This design was run with a modified .lib file in place of the original IHP SG13G2 PDK's. Gate delays, capacitances and power were changed (see the excerpt below), so these are not the results of the original IHP SG13G2. The PDK's .lef, .gds and wire RC files are unchanged.

==> config.mk <==
export PLATFORM = ihp-sg13g2
export DESIGN_NAME = alu
export DESIGN_NICKNAME = d
export VERILOG_FILES = /design/src/rtl/alu.sv
export SDC_FILE = /design/constraint.sdc
export NUM_CORES = 1
export LEC_CHECK = 0
export BUFFER_PORTS_ARGS = -buffer_cell sg13g2_buf_2
export CAP_MARGIN = 30
export CORE_MARGIN = 35
export CORE_UTILIZATION = 55
export DETAILED_ROUTE_END_ITERATION = 6
export LIB_FILES = /design/modified/sg13g2_stdcell_typ_1p20V_25C.lib
export PLACE_DENSITY = 0.75
export SLEW_MARGIN = 30
export SYNTH_ARGS = -nofsm -noshare
export SYNTH_HDL_FRONTEND = slang
export SYNTH_SLANG_ARGS = --single-unit
==> constraint.sdc <==
create_clock -name clk -period 4.5 [get_ports clk]
set_input_delay 0.9 -clock clk [delete_from_list [all_inputs] [get_ports clk]]
set_output_delay 0.9 -clock clk [all_outputs]
set_load 0.1 [all_outputs]
==> src/rtl/alu.sv <==
// 32-bit, eight-function ALU feeding a single result register (execute stage).
// One cycle of latency, one operation per cycle, no flags and no handshake.
module alu (
    input  logic        clk,
    input  logic        reset,
    input  logic [31:0] A,
    input  logic [31:0] B,
    input  logic [2:0]  Operation,
    output logic [31:0] Output
);

    localparam logic [2:0] OP_AND = 3'b000;
    localparam logic [2:0] OP_OR  = 3'b001;
    localparam logic [2:0] OP_ADD = 3'b010;
    localparam logic [2:0] OP_XOR = 3'b011;
    localparam logic [2:0] OP_NOR = 3'b100;
    localparam logic [2:0] OP_SLL = 3'b101;
    localparam logic [2:0] OP_SUB = 3'b110;
    localparam logic [2:0] OP_SLT = 3'b111;

    logic [31:0] result_d;
    logic [31:0] result_q;
    logic        lt_signed;

    // Signed compare directly, so an overflowing A - B cannot flip the answer.
    assign lt_signed = $signed(A) < $signed(B);

    always_comb begin
        result_d = '0;
        unique case (Operation)
            OP_AND: result_d = A & B;
            OP_OR:  result_d = A | B;
            OP_ADD: result_d = A + B;
            OP_XOR: result_d = A ^ B;
            OP_NOR: result_d = ~(A | B);
            OP_SLL: result_d = A << B[4:0];
            OP_SUB: result_d = A - B;
            OP_SLT: result_d = {31'd0, lt_signed};
            default: result_d = '0;
        endcase
    end

    always_ff @(posedge clk or posedge reset) begin
        if (reset) result_q <= '0;
        else       result_q <= result_d;
    end

    assign Output = result_q;

endmodule

==> ihp-sg13g2_excerpts/config.mk <==
# Some lines of ihp-sg13g2/config.mk
# A value set with ?= is a default, which the design's own settings replace.
export DONT_USE_CELLS += \
sg13g2_lgcp_1 \
sg13g2_sighold \
sg13g2_slgcp_1 \
sg13g2_dfrbp_2
export MIN_ROUTING_LAYER    ?= Metal2
export MAX_ROUTING_LAYER    ?= Metal5
==> ihp-sg13g2_excerpts/tech.lef <==
# Some lines of ihp-sg13g2/lef/sg13g2_tech.lef
LAYER Metal1
  TYPE ROUTING ;
  DIRECTION HORIZONTAL ;
  PITCH 0.42 ;
  WIDTH 0.16 ;
END Metal1
LAYER Metal2
  TYPE ROUTING ;
  DIRECTION VERTICAL ;
  PITCH 0.48 ;
  WIDTH 0.20 ;
END Metal2
LAYER Metal3
  TYPE ROUTING ;
  DIRECTION HORIZONTAL ;
  PITCH 0.42 ;
  WIDTH 0.20 ;
END Metal3
LAYER Metal4
  TYPE ROUTING ;
  DIRECTION VERTICAL ;
  PITCH 0.48 ;
  WIDTH 0.20 ;
END Metal4
LAYER Metal5
  TYPE ROUTING ;
  DIRECTION HORIZONTAL ;
  PITCH 0.42 ;
  WIDTH 0.20 ;
END Metal5
# Some lines of ihp-sg13g2/lef/sg13g2_stdcell.lef
SITE CoreSite
  CLASS CORE ;
  SIZE 0.48 BY 3.78 ;
END CoreSite
==> ihp-sg13g2_excerpts/setRC.tcl <==
# Some lines of ihp-sg13g2/setRC.tcl
# Resistance in kohm and capacitance in pF, per um of wire. Final timing uses extracted values instead.
set_layer_rc -layer Metal2 -resistance 2.53519E-03 -capacitance 1.69121E-04
set_layer_rc -layer Metal3 -resistance 1.54329E-03 -capacitance 1.82832E-04
set_layer_rc -layer Metal4 -resistance 6.31424E-04 -capacitance 1.66454E-04
set_layer_rc -layer Metal5 -resistance 6.84051E-04 -capacitance 8.57431E-05
set_wire_rc -signal -resistance 2.07259E-03 -capacitance 1.73072E-04
set_wire_rc -clock -resistance 2.48603E-03 -capacitance 1.44812E-04
==> ihp-sg13g2_excerpts/modified/cells.lib <==
/* Modified .lib (not the original IHP SG13G2 values) */
/* An excerpt, not the whole library; the values are the modified ones that the flow read. It holds,
   for a selection of cell families, the type with the most total area after synthesis of run 1.
   Some cells of the worst setup path after layout of run 1 are included. Delay tables are given for
   some arcs of that path, cut to the rows and columns near its slews and loads. Where several
   tables fit an arc's edges, the slowest sets its delay; tables that set no delay on this path are
   left out. Further tables are examples, with their first few index points only. Other cells,
   attributes and tables are omitted. */
/* /design/modified/sg13g2_stdcell_typ_1p20V_25C.lib (modified) */
library (sg13g2_stdcell_typ_1p20V_25C) {
  delay_model : table_lookup;
  capacitive_load_unit (1,pf);
  leakage_power_unit : "1pW";
  time_unit : "1ns";
  voltage_unit : "1V";
  input_threshold_pct_fall : 50;
  input_threshold_pct_rise : 50;
  nom_voltage : 1.2;
  output_threshold_pct_fall : 50;
  output_threshold_pct_rise : 50;
  slew_lower_threshold_pct_fall : 20;
  slew_lower_threshold_pct_rise : 20;
  slew_upper_threshold_pct_fall : 80;
  slew_upper_threshold_pct_rise : 80;
  power_lut_template (POWER_7x7ds1) {
    variable_1 : input_transition_time;
    variable_2 : total_output_net_capacitance;
  }
  lu_table_template (TIMING_DELAY_7x7ds1) {
    variable_1 : input_net_transition;
    variable_2 : total_output_net_capacitance;
  }
  power_lut_template (passive_POWER_7x1ds1) {
    variable_1 : input_transition_time;
  }
  cell (sg13g2_a21oi_1) {
    area : 9.072;
    cell_leakage_power : 72.1205;
    pin (Y) {
      direction : "output";
      function : "!((A1*A2)+B1)";
      max_capacitance : 0.3;
      timing () {
        related_pin : "A2";
        timing_sense : negative_unate;
        timing_type : combinational;
        cell_rise (TIMING_DELAY_7x7ds1) {
          index_1 ("0.0186, 0.0966");
          index_2 ("0.001, 0.0234");
          values ( \
            "0.0560444, 0.19018", \
            "0.084787, 0.22403" \
          );
        }
      }
    }
    pin (A1) {
      direction : "input";
      capacitance : 0.00259197;
    }
    pin (A2) {
      direction : "input";
      capacitance : 0.00262256;
    }
    pin (B1) {
      direction : "input";
      capacitance : 0.00247533;
    }
  }
  cell (sg13g2_and2_1) {
    area : 9.072;
    cell_leakage_power : 72.9333;
    pin (X) {
      direction : "output";
      function : "(A*B)";
      max_capacitance : 0.3;
      timing () {
        related_pin : "A";
        timing_sense : positive_unate;
        timing_type : combinational;
        cell_rise (TIMING_DELAY_7x7ds1) {
          index_1 ("0.0186, 0.0966");
          index_2 ("0.001, 0.0234, 0.039, 0.0648");
          values ( \
            "0.0709383, 0.144538, 0.1913, 0.267943", \
            "0.105381, 0.180022, 0.226703, 0.303514" \
          );
        }
      }
    }
    pin (A) {
      direction : "input";
      capacitance : 0.00254256;
    }
    pin (B) {
      direction : "input";
      capacitance : 0.00253612;
    }
  }
  cell (sg13g2_buf_1) {
    area : 7.2576;
    cell_leakage_power : 88.2536;
    pin (X) {
      direction : "output";
      function : "A";
      max_capacitance : 0.3;
      timing () {
        related_pin : "A";
        timing_sense : positive_unate;
        timing_type : combinational;
        cell_fall (TIMING_DELAY_7x7ds1) {
          index_1 ("0.0186, 0.0966");
          index_2 ("0.0234, 0.039");
          values ( \
            "0.113286, 0.149913", \
            "0.149243, 0.185939" \
          );
        }
      }
    }
    pin (A) {
      direction : "input";
      capacitance : 0.00174281;
    }
  }
  cell (sg13g2_dfrbpq_1) {
    area : 48.9888;
    cell_leakage_power : 352.256;
    pin (Q) {
      direction : "output";
      function : "IQ";
      max_capacitance : 0.3;
      timing () {
        related_pin : "CLK";
        timing_sense : non_unate;
        timing_type : rising_edge;
        cell_rise (TIMING_DELAY_7x7ds1) {
          index_1 ("0.0186, 0.0966, 0.174");
          index_2 ("0.001, 0.0234");
          values ( \
            "0.218837, 0.310178", \
            "0.271436, 0.363583", \
            "0.307373, 0.39935" \
          );
        }
      }
    }
    pin (CLK) {
      direction : "input";
      capacitance : 0.00301895;
      internal_power () {
        rise_power (passive_POWER_7x1ds1) {
          index_1 ("0.0186, 0.0966, 0.174");
          values ( \
            "0.0110468, 0.0106605, 0.0106869" \
          );
        }
      }
    }
    pin (D) {
      direction : "input";
      capacitance : 0.00154739;
    }
    pin (RESET_B) {
      direction : "input";
      capacitance : 0.00554446;
    }
    ff (IQ,IQN) {
      clear : "RESET_B'";
      clocked_on : "CLK";
      next_state : "D";
    }
  }
  cell (sg13g2_inv_1) {
    area : 5.4432;
    cell_leakage_power : 34.0217;
    pin (Y) {
      direction : "output";
      function : "!(A)";
      max_capacitance : 0.3;
      timing () {
        related_pin : "A";
        timing_sense : negative_unate;
        timing_type : combinational;
        cell_rise (TIMING_DELAY_7x7ds1) {
          index_1 ("0.0186, 0.0966");
          index_2 ("0.001, 0.0234, 0.039");
          values ( \
            "0.0222099, 0.0916887, 0.138388", \
            "0.0430201, 0.137569, 0.186129" \
          );
        }
      }
    }
    pin (A) {
      direction : "input";
      capacitance : 0.00312552;
    }
  }
  cell (sg13g2_mux2_1) {
    area : 18.144;
    cell_leakage_power : 231.559;
    pin (X) {
      direction : "output";
      function : "(!S*A0)+(S*A1)";
      max_capacitance : 0.3;
      timing () {
        related_pin : "A0";
        timing_sense : positive_unate;
        timing_type : combinational;
        cell_rise (TIMING_DELAY_7x7ds1) {
          index_1 ("0.0186, 0.0966");
          index_2 ("0.001, 0.0234, 0.039");
          values ( \
            "0.0800954, 0.151691, 0.196694", \
            "0.1161, 0.188033, 0.233133" \
          );
        }
      }
      internal_power () {
        related_pin : "S";
        rise_power (POWER_7x7ds1) {
          index_1 ("0.0186, 0.0966, 0.174");
          index_2 ("0.001, 0.0234");
          values ( \
            "0.0108921, 0.0113488", \
            "0.0107825, 0.0112161", \
            "0.0107451, 0.0110937" \
          );
        }
      }
    }
    pin (A0) {
      direction : "input";
      capacitance : 0.00214102;
    }
    pin (A1) {
      direction : "input";
      capacitance : 0.00222115;
    }
    pin (S) {
      direction : "input";
      capacitance : 0.00388874;
    }
  }
  cell (sg13g2_nand2_1) {
    area : 7.2576;
    cell_leakage_power : 82.0581;
    pin (Y) {
      direction : "output";
      function : "!(A*B)";
      max_capacitance : 0.3;
    }
    pin (A) {
      direction : "input";
      capacitance : 0.00259734;
    }
    pin (B) {
      direction : "input";
      capacitance : 0.00268031;
    }
  }
  cell (sg13g2_nand4_1) {
    area : 10.8864;
    pin (Y) {
      direction : "output";
      function : "!(A*B*C*D)";
      max_capacitance : 0.3;
      timing () {
        related_pin : "D";
        timing_sense : negative_unate;
        timing_type : combinational;
        cell_fall (TIMING_DELAY_7x7ds1) {
          index_1 ("0.0186, 0.0966");
          index_2 ("0.001, 0.0234");
          values ( \
            "0.0821267, 0.258281", \
            "0.107706, 0.287085" \
          );
        }
      }
    }
    pin (A) {
      direction : "input";
      capacitance : 0.00258393;
    }
    pin (B) {
      direction : "input";
      capacitance : 0.00270931;
    }
    pin (C) {
      direction : "input";
      capacitance : 0.00272616;
    }
    pin (D) {
      direction : "input";
      capacitance : 0.00269941;
    }
  }
  cell (sg13g2_nor2_1) {
    area : 7.2576;
    cell_leakage_power : 42.291;
    pin (Y) {
      direction : "output";
      function : "!(A+B)";
      max_capacitance : 0.3;
    }
    pin (A) {
      direction : "input";
      capacitance : 0.00255417;
    }
    pin (B) {
      direction : "input";
      capacitance : 0.00245201;
    }
  }
  cell (sg13g2_nor2b_1) {
    area : 9.072;
    pin (Y) {
      direction : "output";
      function : "!(A+!B_N)";
      max_capacitance : 0.3;
      timing () {
        related_pin : "B_N";
        timing_sense : positive_unate;
        timing_type : combinational;
        cell_fall (TIMING_DELAY_7x7ds1) {
          index_1 ("0.0186, 0.0966, 0.174");
          index_2 ("0.001, 0.0234");
          values ( \
            "0.0848573, 0.162603", \
            "0.132946, 0.212393", \
            "0.162798, 0.243657" \
          );
        }
      }
    }
    pin (A) {
      direction : "input";
      capacitance : 0.00245572;
    }
    pin (B_N) {
      direction : "input";
      capacitance : 0.00190338;
    }
  }
  cell (sg13g2_o21ai_1) {
    area : 9.072;
    cell_leakage_power : 122.841;
    pin (Y) {
      direction : "output";
      function : "!((A1+A2)*B1)";
      max_capacitance : 0.3;
      timing () {
        related_pin : "B1";
        timing_sense : negative_unate;
        timing_type : combinational;
        when : "(!A1 * A2)";
        cell_fall (TIMING_DELAY_7x7ds1) {
          index_1 ("0.0186, 0.0966, 0.174, 0.3294");
          index_2 ("0.001, 0.0234");
          values ( \
            "0.0259526, 0.106608", \
            "0.0436209, 0.140169", \
            "0.053003, 0.168859", \
            "0.0650067, 0.2131" \
          );
        }
      }
      internal_power () {
        related_pin : "B1";
        rise_power (POWER_7x7ds1) {
          index_1 ("0.0186, 0.0966, 0.174");
          index_2 ("0.001, 0.0234");
          values ( \
            "0.00150174, 0.00195714", \
            "0.00136574, 0.00174785", \
            "0.00149723, 0.00161957" \
          );
        }
      }
    }
    pin (A1) {
      direction : "input";
      capacitance : 0.00330412;
    }
    pin (A2) {
      direction : "input";
      capacitance : 0.00327379;
    }
    pin (B1) {
      direction : "input";
      capacitance : 0.00314544;
    }
  }
  cell (sg13g2_or2_1) {
    area : 9.072;
    cell_leakage_power : 71.2349;
    pin (X) {
      direction : "output";
      function : "(A+B)";
      max_capacitance : 0.3;
      timing () {
        related_pin : "A";
        timing_sense : positive_unate;
        timing_type : combinational;
        cell_rise (TIMING_DELAY_7x7ds1) {
          index_1 ("0.0186, 0.0966, 0.174");
          index_2 ("0.001, 0.0234, 0.039");
          values ( \
            "0.0755314, 0.163937, 0.222137", \
            "0.125331, 0.214438, 0.272709", \
            "0.157446, 0.247718, 0.305934" \
          );
        }
      }
    }
    pin (A) {
      direction : "input";
      capacitance : 0.00261688;
    }
    pin (B) {
      direction : "input";
      capacitance : 0.00243495;
    }
  }
  cell (sg13g2_xnor2_1) {
    area : 14.5152;
    cell_leakage_power : 112.965;
    pin (Y) {
      direction : "output";
      function : "!(A^B)";
      max_capacitance : 0.3;
      timing () {
        related_pin : "A";
        timing_sense : non_unate;
        timing_type : combinational;
        cell_rise (TIMING_DELAY_7x7ds1) {
          index_1 ("0.0186, 0.0966, 0.174");
          index_2 ("0.001, 0.0234");
          values ( \
            "0.0462367, 0.158453", \
            "0.0696471, 0.185796", \
            "0.0841901, 0.209412" \
          );
        }
      }
    }
    pin (A) {
      direction : "input";
      capacitance : 0.00550935;
    }
    pin (B) {
      direction : "input";
      capacitance : 0.00498654;
    }
  }
}
Results with the modified .lib:
# == Use of the excerpt's cells after synthesis of run 1 ==
# synth_cell_usage
cell_type,n,total_area_um2
mux2_1,97,1760.0
dfrbpq_1,32,1567.6
o21ai_1,144,1306.4
nor2_1,118,856.4
nand2_1,110,798.3
a21oi_1,80,725.8
buf_1,97,704.0
xnor2_1,34,493.5
nor2b_1,29,263.1
inv_1,39,212.3
and2_1,17,154.2
or2_1,12,108.9
nand4_1,7,76.2
other types (28),276,3329.6
total,1092,12356.3

# == Worst setup path after layout of run 1, arc by arc ==
# Extracted parasitics: loads include the wires, and delays are computed at the effective capacitance, not at the whole load.
# layout_launch
kind,input-to-reg
input_arrival_ns,0.9000
# layout_path_arcs
cell_type,arc,edges,input_wire_delay_ns,input_transition_ns,fanout,output_load_pF,arc_delay_ns
buf_2,A->X,fall->fall,0.0001,0.0002,5,0.0254,0.0891
buf_1,A->X,fall->fall,0.0005,0.0528,7,0.0343,0.1541
nor2b_1,B_N->Y,fall->fall,0.0003,0.1172,2,0.0081,0.1662
o21ai_1,A2->Y,fall->rise,0.0001,0.0572,1,0.0031,0.0749
nand4_1,D->Y,rise->fall,0.0000,0.0609,2,0.0087,0.1573
o21ai_1,A2->Y,fall->rise,0.0000,0.1366,3,0.0162,0.1827
a221oi_1,A1->Y,rise->fall,0.0004,0.1680,3,0.0178,0.2029
o21ai_1,A2->Y,fall->rise,0.0003,0.1637,1,0.0028,0.1023
and2_1,A->X,rise->rise,0.0000,0.0737,4,0.0257,0.1761
o21ai_1,B1->Y,rise->fall,0.0008,0.1202,3,0.0109,0.0918
and4_2,B->X,fall->fall,0.0001,0.0857,3,0.0097,0.1378
nor4_1,A->Y,fall->rise,0.0001,0.0361,1,0.0060,0.2613
nor3_2,A->Y,rise->fall,0.0001,0.2419,4,0.0286,0.2123
o21ai_1,A1->Y,fall->rise,0.0009,0.1445,6,0.0300,0.2711
nor2b_1,B_N->Y,rise->rise,0.0004,0.2727,1,0.0063,0.2558
nor2_1,B->Y,rise->fall,0.0001,0.1201,1,0.0045,0.0861
a21oi_1,A2->Y,fall->rise,0.0000,0.0770,1,0.0056,0.1059
o21ai_1,B1->Y,rise->fall,0.0001,0.0835,1,0.0024,0.0468
# layout_capture
arrival_time_ns,3.6787
t_required_ns,4.5036
setup_slack_ns,0.8248

Results with the modified .lib:
==> flow_summary.toml, run 1 <==
[route]
first_pass_iters = 5
drtIter0Drc = 590
route.vias.total = 8237
wire_per_inst_um = 28.3
drt-vias-per-instance = 6.97
drc = 0
final_antenna_net_count = 0
drt_wl_total_mm = 33.4

[finish]
layout-drive-gt1-share_pct = 11.1
mostFrequentLayoutCell = "o21ai_1"
area.growth.synth_to_final_pct = 6.06
layout_common_cells = "144 x o21ai_1, 118 x nor2_1, 110 x nand2_1"
nets = 1252
largest_reg_flops = 32
n_antenna_cell = 0

[placement]
pre_cts_ws_ns = 0.721
dp_hpwl_mm = 27.6
port_buffers = 100
gp_congestion = 0.532

[floorplanning]
io_pins = 101
dieArea_um2 = 48400
die_h_um = 220
num_tap_cells = 0
row_count = 38
die_w_um = 220
coreArea_um2 = 21500
start_util_pct = 57.4

[yosys]
syn_inst = 1092
ys_seq_elements = 32
ys_top_cells_by_area = "mux2_1 14%, dfrbpq_1 13%, o21ai_1 11%"
synth_area_per_cell_um2 = 11.3
synth_nets = 1161
synth_cell_type_count = 41
synth_area_um2 = 12400
synth_top_area_cell = "mux2_1"
synth_top_cell_area_share_pct = 14.2
seq_area_frac_synth_pct = 12.7
ys_warn_count = 1

[setup_path]
path_buf_inv = 2
path_cells = "buf_2, buf_1, nor2b_1, o21ai_1, nand4_1, o21ai_1, a221oi_1, o21ai_1, and2_1, o21ai_1, and4_2, nor4_1, nor3_2, o21ai_1, nor2b_1, nor2_1, a21oi_1, o21ai_1"
cpLargestDelayFamily = "simple AND/OR/NAND/NOR gates"
cp-end-kind = "flip-flop"
cp_max_fo = 7
max_stage_delay_ns = 0.27
crit_required_ns = 4.50
arrival_ns = 3.68
cpMaxStageDelayCell = "o21ai_1"
worstSetupPathType = "in -> reg"
cp_common_cell = "o21ai_1"
start_kind = "primary input"

[timing]
setup_tns_ns = 0
tightest_slew_ns = 0.532
fmax_mhz = 272
maxSlewHeadroom_pct = 78.8
hold_viol = 0
slew_viol_final = 0
setup_ws_ns = 0.825
final.min_clock_period_ns = 3.68
finalSetupViolations = 0
grt_setup_unrepaired = "no"
fin_crit_sh_pct = 81.7
drv_fanout = 0

[worst_hold_path]
hold_path.class = "in -> reg"
min_path_cells = 3
min_from = "Operation[1]"
min_to = "Output[2]"

[global_route]
grt-ovfl-total = 0
grt_usage_pct = 8.91
grt_antenna_before_repair = 0
grt_pass1_vias = 7938
grt_pass1_wl_mm = 51.4
grt_max_degree = 9

[pwr]
power_density_nw_per_um2 = 99.9
leakagePower_nw = 348
ir_worst_vdd_mv = 1.34

[cts]
cts_inserted_buffers = 9
clkSlewWorstSetupHoldPaths_ns = 0.03
cts_tree = "done"
holdBufCountCts = 0
cts_max_path_buffers = 2
clk_root_buffer_cell = "buf_8"
cts_resized = 0
cts_sinks = 32
cts_htree_levels = 3
cts_setup_buffers = 0

[flow_run]
maxCapViolCount = 0

[status]
status = "finished, final reports clean"
-- final cells by class --
| class | count | area, um2 |
|---|---|---|
| Multi-Input combinational cell | 899 | 9470 |
| Fill cell | 1309 | 8400 |
| Timing Repair Buffer | 201 | 1640 |
| Sequential cell | 32 | 1570 |
| Inverter | 40 | 220 |
| Clock buffer | 9 | 212 |
-- stage by stage --
| step | total power [W] | util [%] | area, um2 | hold WS (ns) | std cells |
|---|---|---|---|---|---|
| 6_report | 0.00131 | 60.9 | 13100 | 1.00 | 1181 |
| 5_1_grt | 0.00138 | 60.9 | 13100 | 1.00 | 1181 |
| 4_1_cts | 0.00131 | 60.9 | 13100 | 0.987 | 1181 |
| 3_5_place_dp | 0.00107 | 59.9 | 12900 | 1.19 | 1172 |
| 3_3_place_gp | 0.00106 | 59.9 | 12900 | 1.18 | 1172 |
| 2_1_floorplan | 0.000938 | - | 12400 | 1.13 | 1092 |
-- metal layers --
layer   wire [um]  track usage (%)  share of wire (%)  vias up
Metal4       1820            0.232                5.4       13
Metal2      15500             20.3                 47     3847
Metal3      15900             15.5                 48      367
Metal1          -                -                  -     4010
Metal5        181            0.143               0.54        -
-- how the worst max path moves through the flow --
stage                     startpoint    endpoint  slack [ns]  cells past startpoint
after floorplan                 B[7]  Output[31]        1.26                     18
after global placement          A[5]   Output[0]        0.84                     18
after detailed placement        B[2]  Output[30]        0.72                     18
after CTS                       B[2]  Output[30]        0.87                     18
after global routing            A[4]  Output[30]        0.56                     18
final                           B[2]  Output[31]        0.82                     18
-- worst min-delay path, cell delays in order --
cell and delay (ns):
buf_2 0.10, nand4_1 0.05, nand3_1 0.06
-- cells by family after synthesis --
| kind of cell | share of synthesized area, % |
|---|---|
| muxes | 14.6 |
| buffers and inverters | 10.7 |
| xor gates and xnor gates | 6.23 |
| AOI/OAI and AO/OA | 26.3 |
| and+or+nand+nor | 29.5 |
| DFF | 12.7 |
-- cell usage after synthesis --
master	count
nand2_1	110
nor4_2	3
nand2b_2	2
nor3_1	35
a21o_2	1
nand4_1	7
dfrbpq_1	32
mux2_1	97
a21oi_2	1
a21o_1	16
buf_1	97
or4_1	3
inv_2	1
and4_2	3
nand2_2	1
or3_1	6
nand3b_1	1
nor2b_2	2
a22oi_1	43
nor2b_1	29
xnor2_1	34
a21oi_1	80
or2_1	12
xor2_1	19
a221oi_1	36
nor3_2	2
and3_1	1
buf_4	8
and2_1	17
and4_1	1
inv_1	39
buf_2	8
nand2b_1	30
buf_16	1
buf_8	7
nand3_1	29
nor2_2	6
nor2_1	118
mux4_1	1
o21ai_1	144
nor4_1	9
-- power breakdown --
part	switching [W]	total, W	internal (W)
Sequential	0.00000483	0.000437	0.000432
Clock	0.0000934	0.000233	0.000139
Combinational	0.000420	0.000639	0.000220
Power figures use the tool's default switching activity.
==> run 2: changes to the inputs <==
--- a/config.mk
+++ b/config.mk
@@ -5,13 +5,14 @@
 export SDC_FILE = /design/constraint.sdc
 export NUM_CORES = 1
 export LEC_CHECK = 0
+export ABC_AREA = 1
 export BUFFER_PORTS_ARGS = -buffer_cell sg13g2_buf_2
 export CAP_MARGIN = 30
 export CORE_MARGIN = 35
 export CORE_UTILIZATION = 55
 export DETAILED_ROUTE_END_ITERATION = 6
 export LIB_FILES = /design/modified/sg13g2_stdcell_typ_1p20V_25C.lib
-export PLACE_DENSITY = 0.75
+export PLACE_DENSITY = 0.79
 export SLEW_MARGIN = 30
 export SYNTH_ARGS = -nofsm -noshare
 export SYNTH_HDL_FRONTEND = slang
==> constraint.sdc (replaced) <==
create_clock -name clk -period 3.15 [get_ports clk]
set_input_delay 0.63 -clock clk [delete_from_list [all_inputs] [get_ports clk]]
set_output_delay 0.63 -clock clk [all_outputs]
set_load 0.1 [all_outputs]
Results with the modified .lib:
==> flow_summary.toml, run 2 <==
[global_route]
grt.busiest_layer = "Metal2"
metal2_usage_pct = 20.2
grt-ovfl-total = 0
grt_pass1_wl_mm = 46.9
grt_pass1_vias = 7381
grt_antenna_before_repair = 0
grt_max_degree = 9
grt_use_metal3_pct = 15.3
use_metal4_pct = 0.317
grt_usage_pct = 8.89

[route]
drt_wl_total_mm = 31.8
drc = 0
final_antenna_net_count = 0
drtIter0Drc = 580
wire_per_inst_um = 24.5
drt-vias-per-instance = 6.17
first_pass_iters = 5
route.vias.total = 8013

[floorplanning]
die_h_um = 211
num_tap_cells = 0
coreArea_um2 = 19200
row_count = 36
start_util_pct = 57.2
dieArea_um2 = 44600
die_w_um = 211
io_pins = 101

[worst_hold_path]
min_from = "Operation[2]"
hold_path.class = "in -> reg"

[finish]
mostFrequentLayoutCell = "nand2_1"
layout-drive-gt1-share_pct = 16.2
nets = 1369
area.growth.synth_to_final_pct = 13.8
fin_util_pct = 65.1
fin_cells = 1298
largest_reg_flops = 32
n_antenna_cell = 0
layout_common_cells = "251 x nand2_1, 166 x buf_1, 159 x o21ai_1"

[setup_path]
start_kind = "primary input"
cpLargestDelayFamily = "simple AND/OR/NAND/NOR gates"
worstSetupPathType = "in -> reg"
cp-end-kind = "flip-flop"
cp_common_cell = "buf_1"
crit_start = "B[0]"
cpMaxStageDelayCell = "a221oi_1"
max_stage_delay_ns = 0.22
arrival_ns = 3.19
crit_required_ns = 3.15
path_buf_inv = 14
cp_max_fo = 2

[yosys]
syn_inst = 1094
synth_area_per_cell_um2 = 10.0
synthFlopType = "dfrbpq_1"
synth_area_um2 = 11000
synth_top_cell_area_share_pct = 17.1
post-synth-top-count-cell = "nand2_1"
ys_top_cells_by_count = "259 x nand2_1, 159 x o21ai_1, 139 x inv_1"
ys_seq_elements = 32
synth_top_area_cell = "nand2_1"
ys_top_cells_by_area = "nand2_1 17%, dfrbpq_1 14%, o21ai_1 13%"
ys_warn_count = 1
synth_nets = 1163
synth_cell_type_count = 31
seq_area_frac_synth_pct = 14.3

[timing]
finalSetupViolations = 2
setup_tns_ns = -0.0492
maxSlewHeadroom_pct = 82.9
tightest_slew_ns = 0.429
final.min_clock_period_ns = 3.19
grt_setup_unrepaired = "yes"
fin_crit_sh_pct = 101
hold_viol = 0
fmax_mhz = 313
slew_viol_final = 0
setup_ws_ns = -0.0413
drv_fanout = 0

[pwr]
power_density_nw_per_um2 = 139
leakagePower_nw = 304
ir_worst_vdd_mv = 9.19
power_frac_seq_pct = 35.9
p_int_w = 0.00104
switching_share_pct = 40.1
comb_power_share_pct = 46.0
p_switching_w = 0.000696
clkPwrFrac_pct = 18.1

[cts]
cts_htree_levels = 3
cts_sinks = 32
clkSlewWorstSetupHoldPaths_ns = 0.02
clk_root_buffer_cell = "buf_8"
holdBufCountCts = 0
cts_tree = "done"
cts_max_path_buffers = 2
cts_inserted_buffers = 9

[placement]
dp_hpwl_mm = 26.4
place_inst = 1260
pre_cts_ws_ns = -0.108
port_buffers = 100
gp_congestion = 0.532

[flow_run]
maxCapViolCount = 0

[status]
status = "finished, violations left"
violations = "setup timing"
run 2: cell count changes after synthesis, sizes merged, moves of 33 or more:
cell / before / now
a22oi: 43 / 4
buf: 121 / 72
a21oi: 81 / 47
nor3: 37 / 4
nand3: 29 / 89
nand2: 111 / 324
nor2: 124 / 50
mux2: 97 / 3
nand2b: 32 / 77
inv: 40 / 145
run 2: timing repair:
action / in CTS / in global routing
resized for setup: 0 / 16
endpoints found under the setup margin: 0 / 10
setup buffers: 0 / 29
run 2: layer usage:
metal	vias up	wire length [um]	share of wire [%]
Metal3	424	14900	47
Metal2	3582	14200	45
Metal4	27	2430	7.7
Metal5	-	268	0.84
Metal1	3980	-	-
run 2: power by group through the flow:
stage               registers [W]  clock network (W)  logic (W)
floorplan                0.000828                  0   0.000368
global placement         0.000626                  0   0.000751
detailed placement       0.000628                  0   0.000763
CTS                      0.000623           0.000319   0.000767
global route             0.000626           0.000336   0.000862
finish                   0.000623           0.000314   0.000800
run 2: path summary, 6_finish.rpt:
path,to,slack (ns),cells after the start
max,Output[18],-0.04,36
min,Output[0],0.76,4
max in group asynchronous,Output[1],1.59,5
min in group asynchronous,Output[19],0.85,2
run 2: area by class of cell:
cell class,instances,area (um2)
inverters,145,811
clock buffers,9,212
repair buffers,268,2190
fillers,1165,6710
multi-input cells,844,7720
flip-flops and latches,32,1570
run 2: worst min-delay path, delay by kind of cell:
family / cells / cell delay, ns
buffers and inverters: 1 / 0.08
AND/OR/NAND/NOR: 3 / 0.18
run 2: logic make-up after synthesis:
logic type,after synthesis,synth area share [%]
simple gates,574,44.4
compound gates,246,22.3
buf+inv,218,15.8
flops,32,14.3
xor+xnor,21,2.78
mux,3,0.496
run 2: through the flow:
step                total power [W]  cell area [um2]  hold WS [ns]
detailed placement          0.00139            12000         0.941
global placement            0.00138            12000         0.919
floorplan                   0.00120            11000         0.809
CTS                         0.00171            12200         0.749
global route                0.00182            12500         0.755
finish                      0.00174            12500         0.765
==> run 3: changes to the inputs <==
--- a/config.mk
+++ b/config.mk
@@ -6,9 +6,10 @@
 export NUM_CORES = 1
 export LEC_CHECK = 0
 export ABC_AREA = 1
+export ABC_CLOCK_PERIOD_IN_PS = 3150
 export BUFFER_PORTS_ARGS = -buffer_cell sg13g2_buf_2
 export CAP_MARGIN = 30
-export CORE_MARGIN = 35
+export CORE_MARGIN = 20
 export CORE_UTILIZATION = 55
 export DETAILED_ROUTE_END_ITERATION = 6
 export LIB_FILES = /design/modified/sg13g2_stdcell_typ_1p20V_25C.lib
Results with the modified .lib:
==> flow_summary.toml, run 3 (synthesized netlist as in run 2, its figures left out) <==
[finish]
fin_cells = 1312
n_antenna_cell = 0
layout-drive-gt1-share_pct = 16.6
area.growth.synth_to_final_pct = 15.6
layout_common_cells = "244 x nand2_1, 179 x buf_1, 159 x o21ai_1"
mostFrequentLayoutCell = "nand2_1"
regArea_um2 = 1570
nets = 1383
fin_util_pct = 66.1
multiInputGateArea_um2 = 7750
nFillCells = 1137
largest_reg_flops = 32

[global_route]
grt-ovfl-total = 0
grt_usage_pct = 11.8
grt_pass1_vias = 7332
grt_max_degree = 9
grt_pass1_wl_mm = 45.6
grt_antenna_before_repair = 0

[floorplanning]
io_pins = 101
num_tap_cells = 0
coreArea_um2 = 19200
row_count = 36
start_util_pct = 57.2
dieArea_um2 = 32900
die_w_um = 181
die_h_um = 181

[cts]
clk_root_buffer_cell = "buf_8"
holdBufCountCts = 0
cts_max_path_buffers = 2
cts_sinks = 32
cts_htree_levels = 3
cts_tree = "done"
cts_inserted_buffers = 9
clkSlewWorstSetupHoldPaths_ns = 0.03

[placement]
dp_hpwl_mm = 25.2
port_buffers = 100
place_inst = 1261
gp_congestion = 0.530

[timing]
tightest_slew_ns = 0.549
maxSlewHeadroom_pct = 78.1
fmax_mhz = 314
finalSetupViolations = 1
fin_crit_sh_pct = 101
slew_viol_final = 0
finalHoldWorstSlack_ns = 0.771
grt_setup_unrepaired = "yes"
drv_fanout = 0
setup_ws_ns = -0.0301
final.min_clock_period_ns = 3.18
setup_tns_ns = -0.0301
hold_viol = 0

[setup_path]
worstSetupPathType = "in -> reg"
arrival_ns = 3.14
start_kind = "primary input"
worst-path-stages = 35
crit_end = "Output[6]"
cpMaxStageDelayCell = "nand4_1"
max_stage_delay_ns = 0.17
cp_max_fo = 3
cpLargestDelayFamily = "buffers and inverters"
cp_common_cell = "buf_1"
cp-end-kind = "flip-flop"
crit_start = "B[3]"
path_buf_inv = 24
crit_required_ns = 3.11

[route]
first_pass_iters = 5
drc = 0
final_antenna_net_count = 0
route.vias.total = 7994
drt_wl_total_mm = 30.9
drt-vias-per-instance = 6.09
wl_metal3_mm = 14.2
wirelength_metal2_mm = 13.5
metal4_length_mm = 3.03
drtIter0Drc = 624
wire_per_inst_um = 23.6

[status]
status = "finished, violations left"
violations = "setup timing"

[flow_run]
maxCapViolCount = 0

[pwr]
ir_worst_vdd_mv = 2.93
fin_total_pwr_w = 0.00175
leakagePower_nw = 302
power_density_nw_per_um2 = 138

[worst_hold_path]
hold_path.class = "in -> reg"
## run 3: changes by cell type in the layout (fill, tap and decap cells not counted), sizes merged
cell / delta
buf: +14
## run 3: layout make-up
cell class              instances  area share, %
clock buffers                   9           1.67
inverters                     145           6.42
multi-input cells             844           61.0
flip-flops and latches         32           12.3
repair buffers                282           18.6
## run 3: worst min path at each step
stage | endpoint | cells past startpoint | from
2_1_floorplan | Output[0] | 3 | Operation[1]
3_3_place_gp | Output[18] | 4 | B[17]
3_5_place_dp | Output[18] | 4 | B[17]
4_1_cts | Output[18] | 4 | B[17]
5_1_grt | Output[18] | 4 | B[17]
6_report | Output[0] | 4 | Operation[1]
## run 3: repair_timing
item                                    CTS  global route
gates resized for setup                   0            29
setup buffers                             0            42
endpoints found under the setup margin    0             8
## run 3: report_power, final
group / total (W) / internal, W / switching (W)
registers: 0.000625 / 0.000616 / 0.00000830
clock network: 0.000316 / 0.000199 / 0.000117
logic: 0.000812 / 0.000235 / 0.000577
total: 0.00175 / 0.00105 / 0.000703
## run 3: metrics by stage
step	setup WS [ns]	instance area, um2
2_1_floorplan	0.0874	11000
3_3_place_gp	-0.000894	12000
3_5_place_dp	-0.0721	12000
4_1_cts	0.108	12200
5_1_grt	-0.182	12700
6_report	-0.0301	12700
## run 3: worst min-delay path, stage by stage
cell,delay [ns]
buf_2,0.08
nand3_1,0.06
nand2b_2,0.09
nand2b_2,0.03
## run 3: per-layer routing
layer / up-vias / share of wire (%) / global-route usage [%]
Metal3: 460 / 46 / 20.0
Metal1: 4012 / - / -
Metal2: 3495 / 44 / 27.3
Metal4: 27 / 9.8 / 0.827
Metal5: - / 0.53 / 0
